[config.mk]
export PLATFORM = asap7
export DESIGN_NAME = calc_cmd_sched_flat
export DESIGN_NICKNAME = d
export VERILOG_FILES = /design/src/rtl/calc_pkg.sv /design/src/rtl/calc_cmd_sched_if.sv /design/src/rtl/calc_cmd_fifo.sv /design/src/rtl/calc_cmd_sched.sv /design/src/flat_wrapper.sv
export SDC_FILE = /design/constraint.sdc
export NUM_CORES = 1
export LEC_CHECK = 0
export ABC_CLOCK_PERIOD_IN_PS = 1760
export BUFFER_PORTS_ARGS = -buffer_cell BUFx2_ASAP7_75t_R
export CORE_ASPECT_RATIO = 1.25
export CORE_MARGIN = 2
export CORE_UTILIZATION = 39
export CORNER = WC
export CTS_CLUSTER_DIAMETER = 50
export CTS_CLUSTER_SIZE = 25
export DETAILED_ROUTE_END_ITERATION = 10
export PLACE_DENSITY_LB_ADDON = 0.2
export RECOVER_POWER = 50
export SYNTH_ARGS = -nofsm -noshare
export SYNTH_HDL_FRONTEND = slang
export SYNTH_SLANG_ARGS = --single-unit
[constraint.sdc]
# times in ps, capacitances in fF
create_clock -name i_clk -period 1760 [get_ports i_clk]
set_clock_uncertainty 15 [all_clocks]
set_input_delay 264 -clock i_clk [delete_from_list [all_inputs] [get_ports i_clk]]
set_output_delay 264 -clock i_clk [all_outputs]
set_load 5 [all_outputs]
[src/rtl/calc_pkg.sv]
// calc_pkg: shared status/state encodings and default command codes
// for the calc command scheduler.
package calc_pkg;

   typedef enum logic [1:0] {
      ST_READY = 2'b00,
      ST_BUSY  = 2'b01,
      ST_ERROR = 2'b10
   } status_e;

   localparam logic [3:0] NOP_CMD_DEF = 4'hF;
   localparam logic [3:0] CLR_CMD_DEF = 4'hE;

   typedef enum logic [1:0] {
      S_IDLE,
      S_ISSUE,
      S_WAIT,
      S_ERR
   } sched_state_e;

endpackage

[src/rtl/calc_cmd_sched_if.sv]
// calc_cmd_sched_if: two-requester valid/ready command bundle.
// master = command source side, slave = scheduler side.
interface calc_cmd_sched_if;
   logic [1:0]      req_valid;
   logic [1:0][3:0] req_cmd;
   logic [1:0]      req_ready;

   modport master (
      output req_valid,
      output req_cmd,
      input  req_ready
   );

   modport slave (
      input  req_valid,
      input  req_cmd,
      output req_ready
   );
endinterface

[src/rtl/calc_cmd_fifo.sv]
// calc_cmd_fifo: DEPTH x 4-bit synchronous FIFO with flush.
// Flush wins over push/pop in the same cycle.
module calc_cmd_fifo #(
   parameter int DEPTH = 4
) (
   input  logic                    i_clk,
   input  logic                    i_rst,
   input  logic                    i_push,
   input  logic                    i_pop,
   input  logic                    i_flush,
   input  logic [3:0]              i_data,
   output logic [3:0]              o_data,
   output logic [$clog2(DEPTH):0]  o_count,
   output logic                    o_full,
   output logic                    o_empty
);
   localparam int AW = $clog2(DEPTH);

   logic [3:0]    r_mem [DEPTH];
   logic [AW-1:0] r_wr;
   logic [AW-1:0] r_rd;
   logic [AW:0]   r_count;
   logic          w_push;
   logic          w_pop;

   assign o_empty = (r_count == '0);
   assign o_full  = (r_count == (AW+1)'(DEPTH));
   assign o_count = r_count;
   assign o_data  = r_mem[r_rd];

   // a pop frees a slot, so push into a full FIFO is fine alongside it
   assign w_pop  = i_pop && !o_empty;
   assign w_push = i_push && (!o_full || w_pop);

   always_ff @(posedge i_clk) begin
      if (i_rst || i_flush) begin
         r_wr    <= '0;
         r_rd    <= '0;
         r_count <= '0;
      end else begin
         if (w_push) r_wr <= r_wr + AW'(1);
         if (w_pop)  r_rd <= r_rd + AW'(1);
         r_count <= r_count + (AW+1)'(w_push) - (AW+1)'(w_pop);
      end
   end

   always_ff @(posedge i_clk) begin
      if (w_push && !i_flush && !i_rst) r_mem[r_wr] <= i_data;
   end

endmodule

[src/rtl/calc_cmd_sched.sv]
// calc_cmd_sched: arbitrates two command sources into a FIFO and issues to calc.
// Define CALC_SCHED_PRIO_EN for fixed priority (requester 0 always wins).
module calc_cmd_sched
   import calc_pkg::*;
#(
   parameter int         DEPTH   = 4,
   parameter int         TIMEOUT = 64,
   parameter logic [3:0] NOP_CMD = NOP_CMD_DEF,
   parameter logic [3:0] CLR_CMD = CLR_CMD_DEF
) (
   input  logic                   i_clk,
   input  logic                   i_rst,
   calc_cmd_sched_if.slave        req_if,
   input  logic [1:0]             i_status,
   output logic [3:0]             o_cmd_out,
   output logic [$clog2(DEPTH):0] o_fifo_count,
   output logic                   o_sched_busy,
   output logic                   o_err_flag,
   output logic [7:0]             o_drop_cnt
);
   localparam int TW = $clog2(TIMEOUT) + 1;

   sched_state_e  r_state;
   sched_state_e  w_next;
   logic [TW-1:0] r_timer;
   logic [3:0]    r_cmd_out;
   logic          r_err;
   logic [7:0]    r_drop;

   logic [1:0] w_gnt;
   logic [1:0] w_rdy;
   logic       w_full;
   logic       w_empty;
   logic       w_acc;
   logic       w_sel;
   logic       w_in_err;
   logic [3:0] w_acc_cmd;
   logic [3:0] w_head;
   logic [3:0] w_issue_cmd;
   logic       w_push;
   logic       w_pop;
   logic       w_flush;
   logic       w_err_drop;
   logic       w_err_clr;
   logic       w_err_set;
   logic       w_err_unset;
   logic       w_st_err;
   logic [8:0] w_add;
   logic [8:0] w_drop_sum;

`ifdef CALC_SCHED_PRIO_EN
   always_comb begin
      w_gnt = 2'b00;
      if (req_if.req_valid[0])      w_gnt = 2'b01;
      else if (req_if.req_valid[1]) w_gnt = 2'b10;
   end
`else
   logic r_rr;

   always_comb begin
      w_gnt = 2'b00;
      if (!r_rr)
         w_gnt = req_if.req_valid[0] ? 2'b01 : {req_if.req_valid[1], 1'b0};
      else
         w_gnt = req_if.req_valid[1] ? 2'b10 : {1'b0, req_if.req_valid[0]};
   end

   always_ff @(posedge i_clk) begin
      if (i_rst)      r_rr <= 1'b0;
      else if (w_acc) r_rr <= ~w_sel;
   end
`endif

   assign w_in_err = (r_state == S_ERR);
   assign w_st_err = i_status[1];
   // ERR mode keeps accepting so clear/drop traffic never stalls
   assign w_rdy    = (!i_rst && (w_in_err || !w_full)) ? w_gnt : 2'b00;
   assign req_if.req_ready = w_rdy;

   assign w_acc      = |w_rdy;
   assign w_sel      = w_rdy[1];
   assign w_acc_cmd  = req_if.req_cmd[w_sel];
   assign w_push     = w_acc && !w_in_err && (w_acc_cmd != NOP_CMD);
   assign w_err_drop = w_acc && w_in_err && (w_acc_cmd != NOP_CMD)
                       && (w_acc_cmd != CLR_CMD);
   assign w_err_clr  = w_acc && w_in_err && (w_acc_cmd == CLR_CMD);

   always_comb begin
      w_next    = r_state;
      w_pop     = 1'b0;
      w_flush   = 1'b0;
      w_err_set = 1'b0;
      unique case (r_state)
         S_IDLE: begin
            if (!w_empty) begin
               if (i_status == ST_READY) begin
                  w_pop  = 1'b1;
                  w_next = S_ISSUE;
               end else if (w_st_err) begin
                  w_flush   = 1'b1;
                  w_err_set = 1'b1;
                  w_next    = S_ERR;
               end
            end else if (w_st_err) begin
               w_err_set = 1'b1;
            end
         end
         S_ISSUE: w_next = S_WAIT;
         S_WAIT: begin
            // timer starts at 1 in WAIT, so >=2 means two WAIT cycles done
            if (r_timer >= TW'(2)) begin
               if (i_status == ST_READY) begin
                  w_next = S_IDLE;
               end else if (w_st_err || r_timer == TW'(TIMEOUT - 1)) begin
                  w_flush   = 1'b1;
                  w_err_set = 1'b1;
                  w_next    = S_ERR;
               end
            end
         end
         S_ERR: begin
            if (w_err_clr) w_next = S_ISSUE;
         end
      endcase
   end

   assign w_issue_cmd = w_in_err ? CLR_CMD : w_head;
   assign w_err_unset = (w_next == S_ISSUE) && (w_issue_cmd == CLR_CMD);
   assign w_add       = w_flush ? (9'(o_fifo_count) + 9'(w_push))
                                : 9'(w_err_drop);
   assign w_drop_sum  = {1'b0, r_drop} + w_add;

   always_ff @(posedge i_clk) begin
      if (i_rst) begin
         r_state   <= S_IDLE;
         r_timer   <= '0;
         r_cmd_out <= NOP_CMD;
         r_err     <= 1'b0;
         r_drop    <= 8'd0;
      end else begin
         r_state   <= w_next;
         r_cmd_out <= (w_next == S_ISSUE) ? w_issue_cmd : NOP_CMD;
         if (w_next == S_ISSUE)  r_timer <= '0;
         else if (o_sched_busy) r_timer <= r_timer + TW'(1);
         if (w_err_set)        r_err <= 1'b1;
         else if (w_err_unset) r_err <= 1'b0;
         if (w_flush || w_err_drop)
            r_drop <= w_drop_sum[8] ? 8'hFF : w_drop_sum[7:0];
      end
   end

   calc_cmd_fifo #(
      .DEPTH (DEPTH)
   ) u_fifo (
      .i_clk   (i_clk),
      .i_rst   (i_rst),
      .i_push  (w_push),
      .i_pop   (w_pop),
      .i_flush (w_flush),
      .i_data  (w_acc_cmd),
      .o_data  (w_head),
      .o_count (o_fifo_count),
      .o_full  (w_full),
      .o_empty (w_empty)
   );

   assign o_cmd_out    = r_cmd_out;
   assign o_sched_busy = (r_state == S_ISSUE) || (r_state == S_WAIT);
   assign o_err_flag   = r_err;
   assign o_drop_cnt   = r_drop;

endmodule

[src/flat_wrapper.sv]
// flat-port wrapper written by rule: the top's interface ports become plain ports
module calc_cmd_sched_flat import calc_pkg::*;
#(
   parameter int         DEPTH   = 4,
   parameter int         TIMEOUT = 64,
   parameter logic [3:0] NOP_CMD = NOP_CMD_DEF,
   parameter logic [3:0] CLR_CMD = CLR_CMD_DEF
)
  (i_clk, i_rst, i_status, o_cmd_out, o_fifo_count, o_sched_busy, o_err_flag, o_drop_cnt, req_if_req_valid, req_if_req_cmd, req_if_req_ready);
  calc_cmd_sched_if req_if_i ();
  input  logic i_clk;
  input  logic i_rst;
  input  logic [1:0] i_status;
  output logic [3:0] o_cmd_out;
  output logic [$clog2(DEPTH):0] o_fifo_count;
  output logic o_sched_busy;
  output logic o_err_flag;
  output logic [7:0] o_drop_cnt;
  input wire logic [$bits(req_if_i.req_valid)-1:0] req_if_req_valid;
  input wire logic [$bits(req_if_i.req_cmd)-1:0] req_if_req_cmd;
  output wire logic [$bits(req_if_i.req_ready)-1:0] req_if_req_ready;
  assign req_if_i.req_valid = req_if_req_valid;
  assign req_if_i.req_cmd = req_if_req_cmd;
  assign req_if_req_ready = req_if_i.req_ready;
  calc_cmd_sched #(.DEPTH(DEPTH), .TIMEOUT(TIMEOUT), .NOP_CMD(NOP_CMD), .CLR_CMD(CLR_CMD)) u_core (.i_clk(i_clk), .i_rst(i_rst), .req_if(req_if_i), .i_status(i_status), .o_cmd_out(o_cmd_out), .o_fifo_count(o_fifo_count), .o_sched_busy(o_sched_busy), .o_err_flag(o_err_flag), .o_drop_cnt(o_drop_cnt));
endmodule
==> results of run 1 <==
## synth_stat cells, types with 2 or more instances
cell type / count / area share, %
DFFHQNx1: 48 / 34
INVx1: 39 / 4.2
NAND2x1: 37 / 7.9
OA21x2: 25 / 6.2
AND3x1: 21 / 4.5
OA211x2: 17 / 4.9
OR3x1: 17 / 3.6
NOR2x1: 16 / 3.4
AND2x2: 15 / 3.2
AO21x1: 12 / 2.6
BUFx2: 11 / 2.0
XNOR2x2: 11 / 4.3
OR4x1: 10 / 2.5
OR2x2: 6 / 1.3
AOI21x1: 5 / 1.4
NOR3x1: 5 / 2.0
AND4x1: 4 / 1.0
OAI21x1: 4 / 1.1
FAx1: 3 / 1.5
AND5x1: 2 / 0.57
AO32x1: 2 / 0.57
AOI221x1: 2 / 1.0
NAND3x1: 2 / 0.78
## cell families (layout without fill, tap and decap cells)
family                   after synthesis  after routing  share of synthesized area [%]
flip-flops                            48             48                           34.2
AND/OR/NAND/NOR                      137            137                           32.0
XOR/XNOR                              12             12                           4.71
AO/OA/AOI/OAI                         74             74                           20.6
adder cells (fa/ha/maj)                4              4                           1.82
buffers and inverters                 52             80                           6.63
## area by class of cell
cell class                      instances  area [µm²]  share of cell area [%]
Tap cell                               82        2.39                    5.18
Multi-Input combinational cell        227        24.2                    52.4
Sequential cell                        48        14.0                    30.3
Clock buffer                            8        1.50                    3.26
Timing Repair Buffer                   32        2.33                    5.06
Inverter                               40        1.75                    3.79
## stage by stage
| step | instances | hold slack, ps | cell area, µm² | util, % | total power [mW] |
|---|---|---|---|---|---|
| 5_1_grt | 437 | 84.6 | 46.1 | 45.9 | 0.123 |
| 6_report | 437 | 82.1 | 46.1 | 45.9 | 0.118 |
| 2_1_floorplan | 327 | 80.2 | 40.9 | - | 0.0909 |
| 3_5_place_dp | 429 | 82.1 | 44.7 | 44.5 | 0.0976 |
| 4_1_cts | 437 | 82.6 | 46.2 | 46.0 | 0.119 |
| 3_3_place_gp | 429 | 82.9 | 44.7 | 44.5 | 0.0976 |
## how the worst min path moves through the flow
stage                                              from                             endpoint  slack (ps)  cells after the start
floorplan                u_core.o_err_flag$_SDFFE_PP0P_       u_core.o_err_flag$_SDFFE_PP0P_          80                      2
global placement    u_core.u_fifo.r_mem[3][1]$_DFFE_PP_  u_core.u_fifo.r_mem[3][1]$_DFFE_PP_          83                      2
detailed placement  u_core.u_fifo.r_mem[3][1]$_DFFE_PP_  u_core.u_fifo.r_mem[3][1]$_DFFE_PP_          82                      2
CTS                 u_core.u_fifo.r_mem[1][2]$_DFFE_PP_  u_core.u_fifo.r_mem[1][2]$_DFFE_PP_          83                      2
global route        u_core.u_fifo.r_mem[1][2]$_DFFE_PP_  u_core.u_fifo.r_mem[1][2]$_DFFE_PP_          85                      2
finish              u_core.u_fifo.r_mem[3][0]$_DFFE_PP_  u_core.u_fifo.r_mem[3][0]$_DFFE_PP_          82                      2
## worst min-delay path: stages (launching register included)
cell	delay, ps
DFFHQNx1	85
NAND2x1	16
OA21x2	24
## cells in the final DEF (no fill, tap or decap), types with 5 or more instances in the layout
master	count
DFFHQNx1	48
AO21x1	13
OR4x1	10
BUFx4	5
NAND2x1	37
BUFx2	32
INVx1	40
OA211x2	17
OR2x2	6
AND2x2	15
OA21x2	25
NOR2x1	16
XNOR2x2	11
AOI21x1	5
NOR3x1	5
OR3x1	17
AND3x1	21
## per-layer routing
metal | vias to the layer above | GRT usage, % | wire, µm
M1 | 1162 | - | -
M2 | 1531 | 9.57 | 306
M3 | 96 | 9.89 | 398
M4 | 21 | 1.78 | 49
M5 | 0 | 1.29 | 20
M6 | 0 | 0 | 0
M7 | - | 0 | 0
## sequential cells by signal, summed over array words and instances (netlist names), named ones only
name and flops:
u_core.r_state 2, u_core.u_fifo.r_mem 16, u_core.u_fifo.r_wr 2, u_core.r_timer 7
u_core.o_err_flag 1, u_core.u_fifo.o_count 3, u_core.r_rr 1, u_core.o_drop_cnt 8
u_core.o_cmd_out 4, u_core.u_fifo.r_rd 2
## power by group
part,internal (mW),total (mW),switching [mW]
Clock,0.0137,0.0224,0.00866
Combinational,0.0244,0.0491,0.0243
Sequential,0.0386,0.0469,0.00822
==> impl_metrics.json, run 1 <==
{
  "cap_violations": 0,
  "vias_per_cell": 6.43,
  "fillers": 534,
  "finalCriticalPeriod_ps": 938,
  "die_area_um2": 203,
  "rsz0062_at_grt": "no",
  "place_ws_ps": 733,
  "yosys_warnings": 1,
  "grt_first_pass_wirelength_um": 1260,
  "crit_end": "u_core.o_drop_cnt[6]$_SDFFE_PP0P_",
  "firstDrtPassIters": 4,
  "ys_types": 36,
  "grt_max_degree": 17,
  "drive_gt1_share_pct": 33.8,
  "ys_ff_latch": 48,
  "final_nets": 371,
  "rr_endpoint": "u_core.o_drop_cnt[3]$_SDFFE_PP0P_",
  "post_cts_resize_count": 0,
  "critPathMaxFanout": 14,
  "cts_tree": "built",
  "setup_viol": 0,
  "hp-class": "flip-flop to flip-flop",
  "synthArstFlopShare_pct": 0,
  "slowest_stage": "OA211x2",
  "path_delay_family": "compound AO/OA/AOI/OAI gates",
  "cts_max_path_buffers": 2,
  "syn_inst": 327,
  "dieWidth_um": 13.2,
  "ios": 33,
  "status": "completed",
  "antenna_left": 0,
  "clock-sinks": 48,
  "reg2reg_setup_slack_ps": 874,
  "max_freq_mhz": 1070,
  "leakagePower_nw": 552,
  "crit_type": "primary input to flip-flop",
  "fin_crit_sh_pct": 53.3,
  "ys_seq_area_share_pct": 34.2,
  "worst_pin_slew_ps": 200,
  "cts_setup_buffers": 0,
  "n_antenna_cell": 0,
  "slowest_delay_ps": 95,
  "holdBufCountCts": 0,
  "crit_buf_inv": 2,
  "row_count": 41,
  "grt_pass1_vias": 2632,
  "wirelength_um": 774,
  "grt_use_total_pct": 4.66,
  "crit_arrival_ps": 1006,
  "syn-cell-area_um2": 40.9,
  "cp.depth": 12,
  "via_count": 2810,
  "syn2layout_area_growth_pct": 12.8,
  "root_buffer": "BUFx4",
  "initial_utilization_pct": 40.7,
  "power_density_nw_per_um2": 2570,
  "setup_ws_ps": 822,
  "hold_viol": 0,
  "dpl.hpwl_um": 619,
  "max_slew_margin_pct": 37.6,
  "drt_iter0_markers": 50,
  "synth_flop_cell": "DFFHQNx1",
  "required_ps": 1827,
  "r2r_start": "u_core.r_state[0]$_SDFF_PP0_",
  "vdd_drop_max_mv": 0.883,
  "crit_path_cell_trace": "BUFx2 -> INVx1 -> OA211x2 -> AOI22x1 -> AOI21x1 -> NAND2x1 -> FAx1 -> AND3x1 -> AO32x1 -> OA31x2 -> AND5x1 -> OR4x1",
  "cts_htree_levels": 2,
  "r2r_cells": 13,
  "crit_path_end_kind": "flip-flop",
  "grt_overflow": 0,
  "tns_ps": 0,
  "syn-mean-instance-area_um2": 0.125,
  "slew_violations": 0,
  "synthesis.nets": 344,
  "cts_buffers": 5,
  "core_area_um2": 100,
  "portBuffers": 32,
  "drc_errors": 0,
  "crit_start": "i_rst",
  "clk_pin_slew_ps": 42,
  "clk_latency_ps": 85,
  "wl_per_cell_um": 1.77,
  "routabilityCongestion": 0.564,
  "die_h_um": 15.4,
  "start_kind": "primary input"
}
(Power assumes the default switching activity.)
==> run 2, diff against run 1 <==
- ABC_CLOCK_PERIOD_IN_PS: 1760 -> 770
- clock period: 1760 -> 770 ps (I/O delays scaled with it)
==> impl_metrics.json, run 2 (same netlist as run 1, synthesis figures left out) <==
{
  "fin_area_um2": 47.8,
  "crit_path_cell_trace": "OA211x2 -> AO21x2 -> OA211x2 -> NOR3x2 -> XNOR2x2 -> AOI21x1 -> NAND2x1 -> FAx1 -> AND3x2 -> AO32x1 -> OA31x2 -> AND5x1 -> OR4x1",
  "row_count": 41,
  "fillers": 543,
  "grt_max_degree": 17,
  "vdd_drop_max_mv": 1.44,
  "largest_register_ffs": 16,
  "final_common_cell": "BUFx2",
  "root_buffer": "BUFx4",
  "reg2reg_setup_slack_ps": 13,
  "routabilityCongestion": 0.566,
  "final_cell_mix": "BUFx2, DFFHQNx1, INVx1",
  "grt_use_total_pct": 4.69,
  "cts_htree_levels": 2,
  "status": "completed",
  "p_total_mw": 0.265,
  "antenna_left": 0,
  "cts_tree": "built",
  "crit_type": "flip-flop to flip-flop",
  "final_nets": 398,
  "fin_crit_sh_pct": 98.3,
  "initial_utilization_pct": 40.7,
  "placed_cells": 451,
  "vias_per_cell": 6.32,
  "clk_pin_slew_ps": 47,
  "ios": 33,
  "crit_path_end_kind": "flip-flop",
  "leakagePower_nw": 584,
  "hp-class": "primary input to flip-flop",
  "syn2layout_area_growth_pct": 16.9,
  "drive_gt1_share_pct": 39.3,
  "place_ws_ps": -6.34,
  "slew_violations": 0,
  "finish.utilization_pct": 47.6,
  "required_ps": 821,
  "slowest_delay_ps": 87,
  "hold_slack_ps": 71.8,
  "clock-sinks": 48,
  "crit_arrival_ps": 807,
  "drc_errors": 0,
  "max_slew_margin_pct": 36.1,
  "grt_overflow": 0,
  "worst_pin_slew_ps": 204,
  "portBuffers": 32,
  "fin_cells": 464,
  "cts_buffers": 5,
  "grt_first_pass_wirelength_um": 1270,
  "rsz0062_at_grt": "yes",
  "dieWidth_um": 13.2,
  "firstDrtPassIters": 2,
  "max_freq_mhz": 1320,
  "die_h_um": 15.4,
  "start_kind": "flip-flop",
  "cts_max_path_buffers": 2,
  "drt_iter0_markers": 37,
  "core_area_um2": 100,
  "cap_violations": 0,
  "top_register": "u_core.u_fifo.r_mem",
  "setup_ws_ps": 13.3,
  "die_area_um2": 203,
  "tns_ps": 0,
  "power_density_nw_per_um2": 5550,
  "placed_cell_area_um2": 46.3,
  "n_antenna_cell": 0,
  "hold_viol": 0,
  "holdBufCountCts": 0,
  "setup_viol": 0,
  "slowest_stage": "DFFHQNx1",
  "clk_latency_ps": 86,
  "wirelength_um": 796,
  "critPathMaxFanout": 5,
  "finalCriticalPeriod_ps": 757,
  "dpl.hpwl_um": 644,
  "cpMostUsedCell": "OA211x2",
  "wl_per_cell_um": 1.72,
  "via_count": 2931,
  "grt_pass1_vias": 2736
}
-- run 2: changes by cell type in the layout (fill, tap and decap cells not counted), sizes merged --
| cell | before | now |
|---|---|---|
| BUF | 40 | 65 |
| INV | 40 | 42 |
-- run 2: cell type report --
| type | count | area (µm²) | share of cell area (%) |
|---|---|---|---|
| Clock buffer | 6 | 0.948 | 1.98 |
| Timing Repair Buffer | 59 | 4.32 | 9.03 |
| Sequential cell | 48 | 14.0 | 29.3 |
| Clock inverter | 2 | 0.190 | 0.397 |
| Tap cell | 82 | 2.39 | 5.00 |
| Inverter | 40 | 1.76 | 3.69 |
| Multi-Input combinational cell | 227 | 24.2 | 50.6 |
-- run 2: worst max-delay path: cells and delay by family, from the launching register on --
family	cells	cell delay, ps
xor gates and xnor gates	1	58
AOI/OAI and AO/OA	6	297
and+or+nand+nor	5	207
adders and majority gates	1	69
DFF	1	87
-- run 2: timing repair --
item | in CTS | in global routing
gates resized for setup | 0 | 2
setup buffers | 0 | 5
hold endpoints to repair | 0 | 0
setup endpoints to repair | 0 | 3
-- run 2: power by group --
part           leakage (nW)  switching [mW]  internal [mW]  total [mW]
Sequential              139          0.0142         0.0881       0.102
Clock                  21.3          0.0205         0.0207      0.0412
Combinational           423          0.0611         0.0599       0.121
-- run 2: worst paths after layout --
check,to,from,depth (start not counted)
min reg2reg,u_core.u_fifo.r_mem[3][1]$_DFFE_PP_,u_core.u_fifo.r_mem[3][1]$_DFFE_PP_,2
min,u_core.r_state[1]$_SDFF_PP0_,i_rst,3
max,u_core.o_drop_cnt[6]$_SDFFE_PP0P_,u_core.u_fifo.o_count[1]$_SDFF_PP0_,13
max reg2reg,u_core.o_drop_cnt[6]$_SDFFE_PP0P_,u_core.u_fifo.o_count[1]$_SDFF_PP0_,13
-- run 2: layer usage --
| metal | wire length, µm | vias to the layer above | GRT usage (%) |
|---|---|---|---|
| M1 | - | 1216 | - |
| M2 | 304 | 1577 | 9.12 |
| M3 | 424 | 114 | 10.4 |
| M4 | 42 | 24 | 1.64 |
| M5 | 25 | 0 | 1.35 |
| M6 | 0 | 0 | 0 |
| M7 | 0 | - | 0 |
